===== src/rtl/pipe_skid_stage.sv =====
// -----------------------------------------------------------------------------
// pipe_skid_stage
//
// Purpose
//   Parametrised pipeline stage register with a valid/ready handshake and a
//   2-entry skid buffer. It sits between fetch/decode/execute stages.
//   - It sustains full throughput of one beat per cycle.
//   - in_ready_o is a flop, so upstream never sees a combinational path
//     from out_ready_i.
//   - Beats always leave in the order they arrived.
//
// Storage
//   main_q drives out_data_o. skid_q catches the single beat that arrives
//   while the downstream stalls. Since ready is registered, this beat was
//   already committed to by the time the stall became visible.
//
// Parameters
//   DATA_W  payload width in bits
//   CNT_W   stall counter width (only meaningful with PIPE_STAGE_PERF_EN)
//
// Ports
//   clk_i        in   1       clock, rising edge
//   rst_i        in   1       asynchronous reset, active-low
//   flush_i      in   1       synchronous discard of all held beats
//   in_valid_i   in   1       upstream beat valid
//   in_ready_o   out  1       stage can accept (registered)
//   in_data_i    in   DATA_W  upstream payload
//   out_valid_o  out  1       downstream beat valid (registered)
//   out_ready_i  in   1       downstream accepts
//   out_data_o   out  DATA_W  downstream payload (registered)
//   occ_o        out  2       number of held beats: 0, 1 or 2
//   stall_cnt_o  out  CNT_W   saturating backpressure cycle count
//                             (present only with PIPE_STAGE_PERF_EN)
//
// Configuration macro
//   PIPE_STAGE_PERF_EN : when defined, adds stall_cnt_o and its counter.
//                        The counter is cleared only by reset, never by flush.
// -----------------------------------------------------------------------------
module pipe_skid_stage #(
    parameter int DATA_W = 64,
    parameter int CNT_W  = 16
) (
    input  logic              clk_i,
    input  logic              rst_i,
    input  logic              flush_i,
    input  logic              in_valid_i,
    output logic              in_ready_o,
    input  logic [DATA_W-1:0] in_data_i,
    output logic              out_valid_o,
    input  logic              out_ready_i,
    output logic [DATA_W-1:0] out_data_o,
    output logic [1:0]        occ_o
`ifdef PIPE_STAGE_PERF_EN
    ,
    output logic [CNT_W-1:0]  stall_cnt_o
`endif
);

    // Encoding equals occupancy, so occ_o is simply the state value.
    typedef enum logic [1:0] {
        ST_EMPTY = 2'd0,
        ST_ONE   = 2'd1,
        ST_FULL  = 2'd2
    } state_t;

    state_t            state_q, state_d;
    logic [DATA_W-1:0] main_q, main_d;
    logic [DATA_W-1:0] skid_q, skid_d;
    logic              out_valid_q, out_valid_d;
    logic              in_ready_q, in_ready_d;

    logic              in_fire;
    logic              out_fire;

    // Handshakes use only registered ready/valid, which keeps the
    // timing paths short.
    assign in_fire  = in_valid_i & in_ready_q;
    assign out_fire = out_valid_q & out_ready_i;

    // -------------------------------------------------------------------------
    // Next-state / datapath
    // -------------------------------------------------------------------------
    always_comb begin
        state_d = state_q;
        main_d  = main_q;
        skid_d  = skid_q;

        if (flush_i) begin
            // A flush wins over any handshake in the same cycle.
            // Beats accepted or presented in this cycle are simply lost.
            state_d = ST_EMPTY;
            main_d  = '0;
            skid_d  = '0;
        end else begin
            unique case (state_q)
                ST_EMPTY: begin
                    if (in_fire) begin
                        state_d = ST_ONE;
                        main_d  = in_data_i;
                    end
                end
                ST_ONE: begin
                    if (in_fire && out_fire) begin
                        main_d = in_data_i;
                    end else if (in_fire) begin
                        // Downstream stalled: park the new beat behind main.
                        state_d = ST_FULL;
                        skid_d  = in_data_i;
                    end else if (out_fire) begin
                        // main keeps its payload; out_valid drops instead.
                        state_d = ST_EMPTY;
                    end
                end
                ST_FULL: begin
                    // in_ready_q is low here, so no new beat can arrive.
                    if (out_fire) begin
                        state_d = ST_ONE;
                        main_d  = skid_q;
                    end
                end
                default: begin
                    state_d = ST_EMPTY;
                end
            endcase
        end

        out_valid_d = (state_d != ST_EMPTY);
        in_ready_d  = (state_d != ST_FULL);
    end

    // -------------------------------------------------------------------------
    // State and storage registers
    // -------------------------------------------------------------------------
    always_ff @(posedge clk_i or negedge rst_i) begin
        if (!rst_i) begin
            state_q     <= ST_EMPTY;
            main_q      <= '0;
            skid_q      <= '0;
            out_valid_q <= 1'b0;
            in_ready_q  <= 1'b1;
        end else begin
            state_q     <= state_d;
            main_q      <= main_d;
            skid_q      <= skid_d;
            out_valid_q <= out_valid_d;
            in_ready_q  <= in_ready_d;
        end
    end

    // -------------------------------------------------------------------------
    // Occupancy
    // -------------------------------------------------------------------------
    always_comb begin
        occ_o = 2'd0;
        unique case (state_q)
            ST_EMPTY: occ_o = 2'd0;
            ST_ONE:   occ_o = 2'd1;
            ST_FULL:  occ_o = 2'd2;
            default:  occ_o = 2'd0;
        endcase
    end

    assign in_ready_o  = in_ready_q;
    assign out_valid_o = out_valid_q;
    assign out_data_o  = main_q;

`ifdef PIPE_STAGE_PERF_EN
    // -------------------------------------------------------------------------
    // Backpressure counter
    // -------------------------------------------------------------------------
    // It counts every cycle in which a beat is offered but not taken, and
    // stops at all-ones. Flush is deliberately ignored so that the statistic
    // survives pipeline redirects.
    logic [CNT_W-1:0] stall_cnt_q, stall_cnt_d;

    always_comb begin
        stall_cnt_d = stall_cnt_q;
        if (out_valid_q && !out_ready_i && (stall_cnt_q != {CNT_W{1'b1}})) begin
            stall_cnt_d = stall_cnt_q + {{(CNT_W-1){1'b0}}, 1'b1};
        end
    end

    always_ff @(posedge clk_i or negedge rst_i) begin
        if (!rst_i) begin
            stall_cnt_q <= '0;
        end else begin
            stall_cnt_q <= stall_cnt_d;
        end
    end

    assign stall_cnt_o = stall_cnt_q;
`endif

endmodule


===== config.mk =====
export PLATFORM = asap7
export DESIGN_NAME = pipe_skid_stage
export DESIGN_NICKNAME = d
export VERILOG_FILES = /design/src/rtl/pipe_skid_stage.sv
export SDC_FILE = /design/constraint.sdc
export NUM_CORES = 1
export LEC_CHECK = 0
export ABC_AREA = 1
export BUFFER_PORTS_ARGS = -buffer_cell BUFx4_ASAP7_75t_R
export CAP_MARGIN = 20
export CORE_ASPECT_RATIO = 0.8
export CORE_MARGIN = 1
export CORE_UTILIZATION = 25
export CORNER = WC
export CTS_BUF_LIST = BUFx8_ASAP7_75t_R BUFx16f_ASAP7_75t_R
export CTS_CLUSTER_DIAMETER = 15
export DETAILED_ROUTE_END_ITERATION = 10
export GPL_TIMING_DRIVEN = 0
export MAX_ROUTING_LAYER = M5
export PLACE_DENSITY = 0.48
export SLEW_MARGIN = 25
export SYNTH_ARGS = -nofsm -noshare
export SYNTH_HDL_FRONTEND = slang
export SYNTH_SLANG_ARGS = --single-unit

===== constraint.sdc =====
# times in ps, capacitances in fF
create_clock -name clk_i -period 440 [get_ports clk_i]
set_input_delay 66 -clock clk_i [delete_from_list [all_inputs] [get_ports clk_i]]
set_output_delay 66 -clock clk_i [all_outputs]
set_load 5 [all_outputs]

==> flow_summary.yaml, run 1 <==
outcome:
  status: "finished, final reports clean"
critical_path:
  crit_slowest_cell: "DFFASRHQNx1"
  cp-startpoint: "state_q[0]"
  startpoint_type: "flip-flop"
  r2r_setup_slack_ps: 15
  crit_fanout: 10
  critical_path_arrival_ps: 504
  setup.worst_path.end_class: "flip-flop"
  worstSetupPathType: "flip-flop to flip-flop"
  worstPathCellList: "INVx4 > NOR2x2 > BUFx6f > BUFx3 > BUFx6f > AOI21x1 > OA21x2 > NAND2x1 > NAND2x2"
  max_stage_delay_ps: 110
  cp.required_ps: 519
  crit_top_cell: "BUFx6f"
  worstReg2RegStart: "state_q[0]"
cells_and_area:
  areaGrowthSynthToFinish_pct: 32.1
  multi_input_area_um2: 55.9
  utilization: 0.334
  ff_latch_area_um2: 50.0
  fill_cells: 2205
  final_common_cell: "BUFx4"
  fin_nets: 1178
  mostFrequentLayoutCells: "BUFx4 (135), DFFASRHQNx1 (132), TIEHIx1 (132)"
  fin_area_um2: 154
  num_antenna_cells: 0
  drive_gt1_frac: 0.378
placement:
  dp_hpwl_um: 1990
  place.gp.congestion: 0.583
  placedInstanceArea_um2: 142
  numPortBuffers: 136
clocking:
  cts_root_buffer: "BUFx8"
  cts.sinks: 132
  clk_path_buf_depth: 2
  cts_tree: "done"
  cts.clk_slew.worst_paths_ps: 19
  h-tree-depth: 4
  cts_made_buffers: 17
  clk_latency_ps: 116
sta:
  finClkSkew_ps: 8.56
  timing.final.crit_share: 0.965
  tns_ps: 0
  slew_headroom: 0.593
  period_minus_slack_ps: 425
  slew_viol_final: 0
  setup_viol: 0
  rsz0062_at_grt: "true"
  hold_viol_final: 0
  fmax_mhz: 2350
  worst_slew_pin_slew_ps: 130
logic_synthesis:
  syn_area_um2: 117
  synth-seq-cells: 132
  synth_adder_area_share: 0
  yosysWarnings: 1
  synth_compound_area_frac: 0.257
  yosysSeqAreaShare: 0.428
  synthSimpleGateAreaFrac: 0.222
  syn_avg_cell_area_um2: 0.157
  ys_types: 20
  syn-instance-count: 745
  synth-xor-area-share: 0
  synth_comb_area_leader: "compound AO/OA/AOI/OAI gates"
global_route:
  grt_pass1_wl_um: 4380
  grt_max_degree: 56
  grt_overflow: 0
  grt_usage: 0.0837
  grt_pass1_vias: 7716
routing:
  drc: 0
  wl_m2_um: 1260
  dr_wl_m3_um: 1310
  drt-total-wl_um: 2820
  avgViaCountPerCell: 6.28
  vias: 7914
  drtPass1Iterations: 3
  m4_wirelength_um: 160
  drt_iter0_drc: 120
  wl_per_cell_um: 2.24
  drtAntennaViolNets: 0
power:
  p_per_area_mw_per_mm2: 5870
  p_leak_nw: 1690
  vdd_drop_max_uv: 2080
die:
  core_area_um2: 463
  pin_count: 137
  fp-row-count: 71
  die_w_um: 26.2
  dieArea_um2: 559
  start_util: 0.253
  die_h_um: 21.3
hold_path:
  hp-class: "input port to async pin"
job:
  cap_violations: 0
## cells in the mapped netlist, drive strengths merged
master     number  area [µm²]
TIEHI           1      0.0437
BUF            63        7.51
OAI21         131        15.3
DFFASRHQN     132        50.0
NOR3            1       0.160
AOI21          67        7.81
NAND3          65        10.4
NAND2         133        14.3
NOR2            9        1.02
AO21            3       0.262
OA21           65        6.63
INV            75        3.41
## per-stage QoR
stage	power [mW]	hold slack (ps)	cells	setup WS [ps]
floorplan	0.465	23.2	876	45.3
global placement	0.553	85.5	1154	-7.38
detailed placement	0.556	75.8	1156	-5.32
CTS	0.918	0.706	1258	-4.67
global route	0.945	0.939	1261	-1.12
finish	0.906	2.91	1261	15.2
## registers in the layout, indices dropped and copies added, names as in the netlist
name         flops
state_q          2
out_valid_o      1
in_ready_o       1
skid_q          64
out_data_o      64
## worst max-delay path, delay by kind of cell, from the launching register on
family	cells	cell delay, ps
AND/OR/NAND/NOR	3	66
flip-flops	1	110
buffers and inverters	4	145
AO/OA/AOI/OAI	2	59
## routing by layer
layer / part of all wire / global-route usage / vias to the layer above
M3: 0.46 / 0.118 / 259
M1: - / - / 3032
M5: 0.032 / 0.0170 / 0
M7: 0 / - / -
M4: 0.057 / 0.0250 / 87
M6: 0 / - / 0
M2: 0.45 / 0.156 / 4536
## logic make-up after synthesis
kind of cell / count (synthesis)
and+or+nand+nor: 208
DFF: 132
buffers and inverters: 138
AOI/OAI and AO/OA: 266
other: 1
## worst paths after layout
path | to | cells past startpoint
worst max-delay path | out_data_o[47] | 9
worst min-delay path | out_data_o[23] | 3
worst max register to register | out_data_o[47] | 9
worst min register to register | skid_q[20] | 1
max in group asynchronous | in_ready_o | 3
min in group clk_i | state_q[0] | 4
## layout make-up
| type | count | area share |
|---|---|---|
| timing repair buffer | 215 | 0.135 |
| tap | 142 | 0.0268 |
| clock inverter | 10 | 0.00349 |
| inverter | 75 | 0.0221 |
| sequential | 132 | 0.324 |
| clock buffer | 19 | 0.0366 |
| tie | 132 | 0.0374 |
| buffer | 62 | 0.0529 |
| multi-input combinational | 474 | 0.362 |
## power breakdown
| part | total [mW] | internal [mW] | switching (mW) |
|---|---|---|---|
| combinational | 0.317 | 0.128 | 0.187 |
| clock | 0.345 | 0.219 | 0.126 |
| sequential | 0.244 | 0.230 | 0.0140 |
| total | 0.906 | 0.578 | 0.327 |
## repair_timing
item                       in CTS  in global routing
setup buffers                   8                  3
hold endpoints to repair       99                  0
pin swaps                       2                  0
hold buffers                   66                  0
setup endpoints to repair      59                 60
No activity file was read; power rests on OpenSTA's default activity.
==> run 2, diff against run 1 <==
--- a/config.mk
+++ b/config.mk
@@ -6,5 +6,4 @@
 export NUM_CORES = 1
 export LEC_CHECK = 0
-export ABC_AREA = 1
 export BUFFER_PORTS_ARGS = -buffer_cell BUFx4_ASAP7_75t_R
 export CAP_MARGIN = 20
@@ -18,5 +17,5 @@
 export GPL_TIMING_DRIVEN = 0
 export MAX_ROUTING_LAYER = M5
-export PLACE_DENSITY = 0.48
+export PLACE_DENSITY = 0.49
 export SLEW_MARGIN = 25
 export SYNTH_ARGS = -nofsm -noshare
==> constraint.sdc (replaced) <==
# times in ps, capacitances in fF
create_clock -name clk_i -period 440 [get_ports clk_i]
set_input_delay 88 -clock clk_i [delete_from_list [all_inputs] [get_ports clk_i]]
set_output_delay 88 -clock clk_i [all_outputs]
set_load 5 [all_outputs]
==> flow_summary.yaml, run 2 <==
sta:
  setup_viol: 0
  finClkSkew_ps: 8.27
  hold_viol_final: 0
  rsz0062_at_grt: "true"
  slew_headroom: 0.662
  tns_ps: 0
  timing.final.crit_share: 0.985
  worst_slew_pin_slew_ps: 108
  fmax_mhz: 2310
  period_minus_slack_ps: 433
  setup_slack_ps: 6.52
  slew_viol_final: 0
global_route:
  grt_overflow: 0
  grt_pass1_vias: 7092
  grt_max_degree: 48
  grt_usage: 0.0876
  grt_pass1_wl_um: 4170
critical_path:
  crit_fanout: 10
  critical_path_arrival_ps: 509
  r2r_cells: 8
  regToRegEndpoint: "out_data_o[15]"
  r2r_setup_slack_ps: 7
  setup.worst_path.end_class: "flip-flop"
  startpoint_type: "flip-flop"
  worstReg2RegStart: "state_q[0]"
  cp.required_ps: 515
  worstSetupPathType: "flip-flop to flip-flop"
logic_synthesis:
  yosysWarnings: 1
  syn-instance-count: 740
  async_flop_share: 1.00
  synthSimpleGateAreaFrac: 0.0112
  synth_compound_area_frac: 0.356
  ys_types: 23
  synth_ff_type: "DFFASRHQNx1"
  synth.top_cells.by_count: "INVx1 (133), DFFASRHQNx1 (132), BUFx2 (109), OA21x2 (68)"
  syn_area_um2: 106
  synth-xor-area-share: 0
  synth_adder_area_share: 0
  yosysSeqAreaShare: 0.473
  synth_top_cell_by_area: "DFFASRHQNx1"
  synth_top_cell_area_share: 0.473
  synth-seq-cells: 132
  yosysMostFrequentCell: "INVx1"
  synth_comb_area_leader: "compound AO/OA/AOI/OAI gates"
  yosys-top-cells-area: "DFFASRHQNx1 (47%), OAI22x1 (8.8%), BUFx2 (7.5%)"
  syn_avg_cell_area_um2: 0.143
clocking:
  cts_made_buffers: 17
  clk_path_buf_depth: 2
  cts.sinks: 132
  h-tree-depth: 4
  cts.clk_slew.worst_paths_ps: 19
  cts_tree: "done"
  cts_root_buffer: "BUFx8"
  clk_latency_ps: 115
power:
  clock_power_share: 0.409
  p_total_mw: 0.884
  seq_power_share: 0.272
  combPwrFrac: 0.320
  p_int_mw: 0.579
  swShare: 0.343
  p_leak_nw: 1660
  vdd_drop_max_uv: 2160
  p_per_area_mw_per_mm2: 6330
  p_switching_mw: 0.304
cells_and_area:
  num_antenna_cells: 0
  fill_cells: 2053
  drive_gt1_frac: 0.429
  mostFrequentLayoutCells: "INVx1 (133), BUFx4 (133), DFFASRHQNx1 (132), TIEHIx1 (132), BUFx2 (105)"
  areaGrowthSynthToFinish_pct: 31.9
  fin_nets: 1111
routing:
  vias: 7938
  wl_m2_um: 1300
  avgViaCountPerCell: 6.68
  drtPass1Iterations: 3
  drtAntennaViolNets: 0
  m4_wirelength_um: 196
  dr_wl_m3_um: 1200
  wl_per_cell_um: 2.34
  drc: 0
  drt_iter0_drc: 132
  drt-total-wl_um: 2780
outcome:
  status: "finished, final reports clean"
die:
  dieArea_um2: 510
  fp-row-count: 67
  start_util: 0.255
  die_w_um: 25.0
  pin_count: 137
  die_h_um: 20.4
  core_area_um2: 415
placement:
  numPortBuffers: 136
  place.gp.congestion: 0.547
  dp_hpwl_um: 1950
  place_ws_ps: -30.6
job:
  cap_violations: 0
hold_path:
  hp-class: "input port to async pin"
run 2: area by class of cell:
class | count | area [µm²] | share of cell area
Tap cell | 134 | 3.91 | 0.0280
Timing Repair Buffer | 154 | 16.5 | 0.119
Tie cell | 132 | 5.77 | 0.0413
Inverter | 135 | 5.98 | 0.0428
Buffer | 126 | 11.7 | 0.0838
Clock buffer | 19 | 5.66 | 0.0405
Multi-Input combinational cell | 344 | 39.0 | 0.279
Clock inverter | 13 | 1.02 | 0.00731
Sequential cell | 132 | 50.0 | 0.358
run 2: how the worst max path moves through the flow:
stage	start	endpoint	slack, ps
after global routing	state_q[1]	occ_o[1]	-6
after global placement	out_ready_i	skid_q[54]	-32
after CTS	state_q[0]	occ_o[1]	-14
final	state_q[0]	out_data_o[15]	7
after floorplan	in_ready_o	skid_q[3]	33
after detailed placement	out_ready_i	skid_q[25]	-31
run 2: critical path: stages (launching register included):
cell and delay, ps:
DFFASRHQNx1 92, INVx2 23, BUFx6f 31, OA21x2 35, BUFx6f 35, OR4x1 60, BUFx10 49, BUFx12f 37
OAI22x1 23
run 2: kinds of logic after synthesis:
kind of cell | Yosys count
other | 1
DFF | 132
buffers and inverters | 263
AOI/OAI and AO/OA | 331
and+or+nand+nor | 13
run 2: repair_timing:
| item | 4_1_cts | 5_1_grt |
|---|---|---|
| pin swaps | 0 | 3 |
| endpoints found under the setup margin | 110 | 111 |
| cloned | 0 | 1 |
| setup buffers | 12 | 1 |
| hold endpoints to repair | 45 | 0 |
| hold buffers | 2 | 0 |
| resized for setup | 38 | 18 |
run 2: power by group through the flow:
stage / Clock (mW) / Combinational (mW) / Sequential [mW]
floorplan: 0 / 0.197 / 0.241
global placement: 0 / 0.271 / 0.244
detailed placement: 0 / 0.274 / 0.244
CTS: 0.368 / 0.284 / 0.240
global route: 0.378 / 0.298 / 0.242
finish: 0.361 / 0.283 / 0.240
run 2: through the flow:
stage                     instances  area (µm²)   util  hold slack, ps
after floorplan                 871         112      -            45.2
after global placement         1141         129  0.312            81.9
after detailed placement       1143         130  0.314            82.5
after CTS                      1189         139  0.336            7.04
after global routing           1189         140  0.336            6.92
final                          1189         140  0.336            7.40
run 2: layer usage:
metal  share of wire  track usage  vias to the layer above
M4             0.070       0.0240                       89
M7                 0            -                        -
M6                 0            -                        0
M5             0.030       0.0162                        0
M1                 -            -                     2912
M3              0.43        0.117                      392
M2              0.47        0.175                     4545
==> run 3, diff against run 2 <==
==> constraint.sdc (replaced) <==
# times in ps, capacitances in fF
create_clock -name clk_i -period 440 [get_ports clk_i]
set_input_delay 44 -clock clk_i [delete_from_list [all_inputs] [get_ports clk_i]]
set_output_delay 44 -clock clk_i [all_outputs]
set_load 5 [all_outputs]
==> flow_summary.yaml, run 3 (synthesis gave the netlist of run 2 again) <==
outcome:
  status: "finished, final reports clean"
sta:
  setup_viol: 0
  setup_slack_ps: 9.60
  fmax_mhz: 2320
  slew_viol_final: 0
  hold_viol_final: 0
  holdWs_ps: 10.7
  worst_slew_pin_slew_ps: 114
  finClkSkew_ps: 8.42
  rsz0062_at_grt: "false"
  slew_headroom: 0.645
  timing.final.crit_share: 0.978
  period_minus_slack_ps: 430
global_route:
  grt_usage: 0.0885
  grt_max_degree: 48
  grt_pass1_vias: 7441
  grt_pass1_wl_um: 4250
  grt_overflow: 0
die:
  start_util: 0.255
  core_area_um2: 415
  pin_count: 137
  die_h_um: 20.4
  die_w_um: 25.0
  fp-row-count: 67
  dieArea_um2: 510
routing:
  drt-total-wl_um: 2790
  avgViaCountPerCell: 6.54
  drt_iter0_drc: 161
  wl_per_cell_um: 2.23
  drtPass1Iterations: 3
  drc: 0
  vias: 8189
  drtAntennaViolNets: 0
placement:
  numPortBuffers: 136
  dp_cells: 1143
  place.gp.congestion: 0.547
  dp_hpwl_um: 1950
  place_ws_ps: -28.3
power:
  p_leak_nw: 1700
  p_int_mw: 0.581
  vdd_drop_max_uv: 2160
  swShare: 0.344
  p_switching_mw: 0.305
  p_per_area_mw_per_mm2: 6180
  clock_power_share: 0.407
  combPwrFrac: 0.322
  seq_power_share: 0.271
  p_total_mw: 0.887
critical_path:
  r2r_setup_slack_ps: 10
  cp.buffers_inverters: 3
  worstSetupPathType: "flip-flop to flip-flop"
  setup.worst_path.end_class: "flip-flop"
  worstPathCellList: "OA21x2 > BUFx6f > OR4x1 > BUFx6f > BUFx12f > OAI22x1"
  critPathTopFamily: "buffers and inverters"
  max_stage_delay_ps: 111
  critical_path_arrival_ps: 505
  startpoint_type: "flip-flop"
  crit_top_cell: "BUFx6f"
  crit_slowest_cell: "DFFASRHQNx1"
  cp.required_ps: 515
  crit_fanout: 10
clocking:
  h-tree-depth: 4
  cts.clk_slew.worst_paths_ps: 19
  cts_made_buffers: 17
  cts.sinks: 132
  clk_latency_ps: 115
  cts_tree: "done"
  clk_path_buf_depth: 2
  cts_root_buffer: "BUFx8"
hold_path:
  hp-class: "input port to async pin"
cells_and_area:
  final_common_cell: "BUFx2"
  mostFrequentLayoutCells: "BUFx2 (170), BUFx4 (134), INVx1 (133)"
  areaGrowthSynthToFinish_pct: 35.6
  num_antenna_cells: 0
  fill_cells: 2048
  drive_gt1_frac: 0.462
  fin_nets: 1175
  stdcell_count: 1253
job:
  cap_violations: 0
==> run 3: cell types whose count changed in the layout (fill, tap and decap cells not counted), moves of 2 or more <==
cell     before  now
BUFx6f       10    7
BUFx12f       9    7
BUFx3         9   14
BUFx2       105  170
==> run 3: tightest hold or removal path, cell delays in order <==
cell and delay, ps:
BUFx2 19, BUFx2 24, BUFx8 34, BUFx24 39
==> run 3: power by group through the flow <==
stage / sequential, mW / combinational (mW) / clock, mW
6_report: 0.240 / 0.286 / 0.361
5_1_grt: 0.242 / 0.301 / 0.378
4_1_cts: 0.240 / 0.288 / 0.368
3_5_place_dp: 0.244 / 0.274 / 0
3_3_place_gp: 0.244 / 0.271 / 0
2_1_floorplan: 0.241 / 0.197 / 0
==> run 3: layer usage <==
layer,routed length [µm],vias up,GRT usage
M7,0,-,-
M6,0,0,-
M5,78,0,0.0155
M4,190,90,0.0221
M3,1220,396,0.121
M2,1300,4663,0.176
M1,-,3040,-
==> run 3: worst paths after layout <==
check	cells past startpoint	start	end
max	6	out_valid_o	out_data_o[15]
min	4	rst_i	skid_q[23]
max reg2reg	6	out_valid_o	out_data_o[15]
min reg2reg	1	out_data_o[45]	out_data_o[45]
max in group asynchronous	4	rst_i	in_ready_o
min in group clk_i	4	out_ready_i	state_q[1]
==> run 3: cell type report <==
class	count	area [µm²]	area share
buffer	127	11.5	0.0803
clock buffer	19	5.66	0.0394
timing repair buffer	217	20.7	0.144
sequential	132	50.0	0.349
inverter	135	5.96	0.0415
clock inverter	13	1.02	0.00711
tap	134	3.91	0.0272
multi-input combinational	344	39.0	0.271
tie	132	5.77	0.0402
==> run 3: per-stage QoR <==
step	utilization	TNS [ps]	cell area [µm²]
floorplan	-	0	112
global placement	0.312	-1316	129
detailed placement	0.314	-1536	130
CTS	0.345	0	143
global route	0.346	0	144
finish	0.346	0	144
==> run 3: timing repair <==
action,in CTS,in global routing
setup endpoints to repair,110,69
pin swaps,0,0
hold endpoints to repair,110,0
hold buffers,70,0
cloned,0,0
setup buffers,7,2
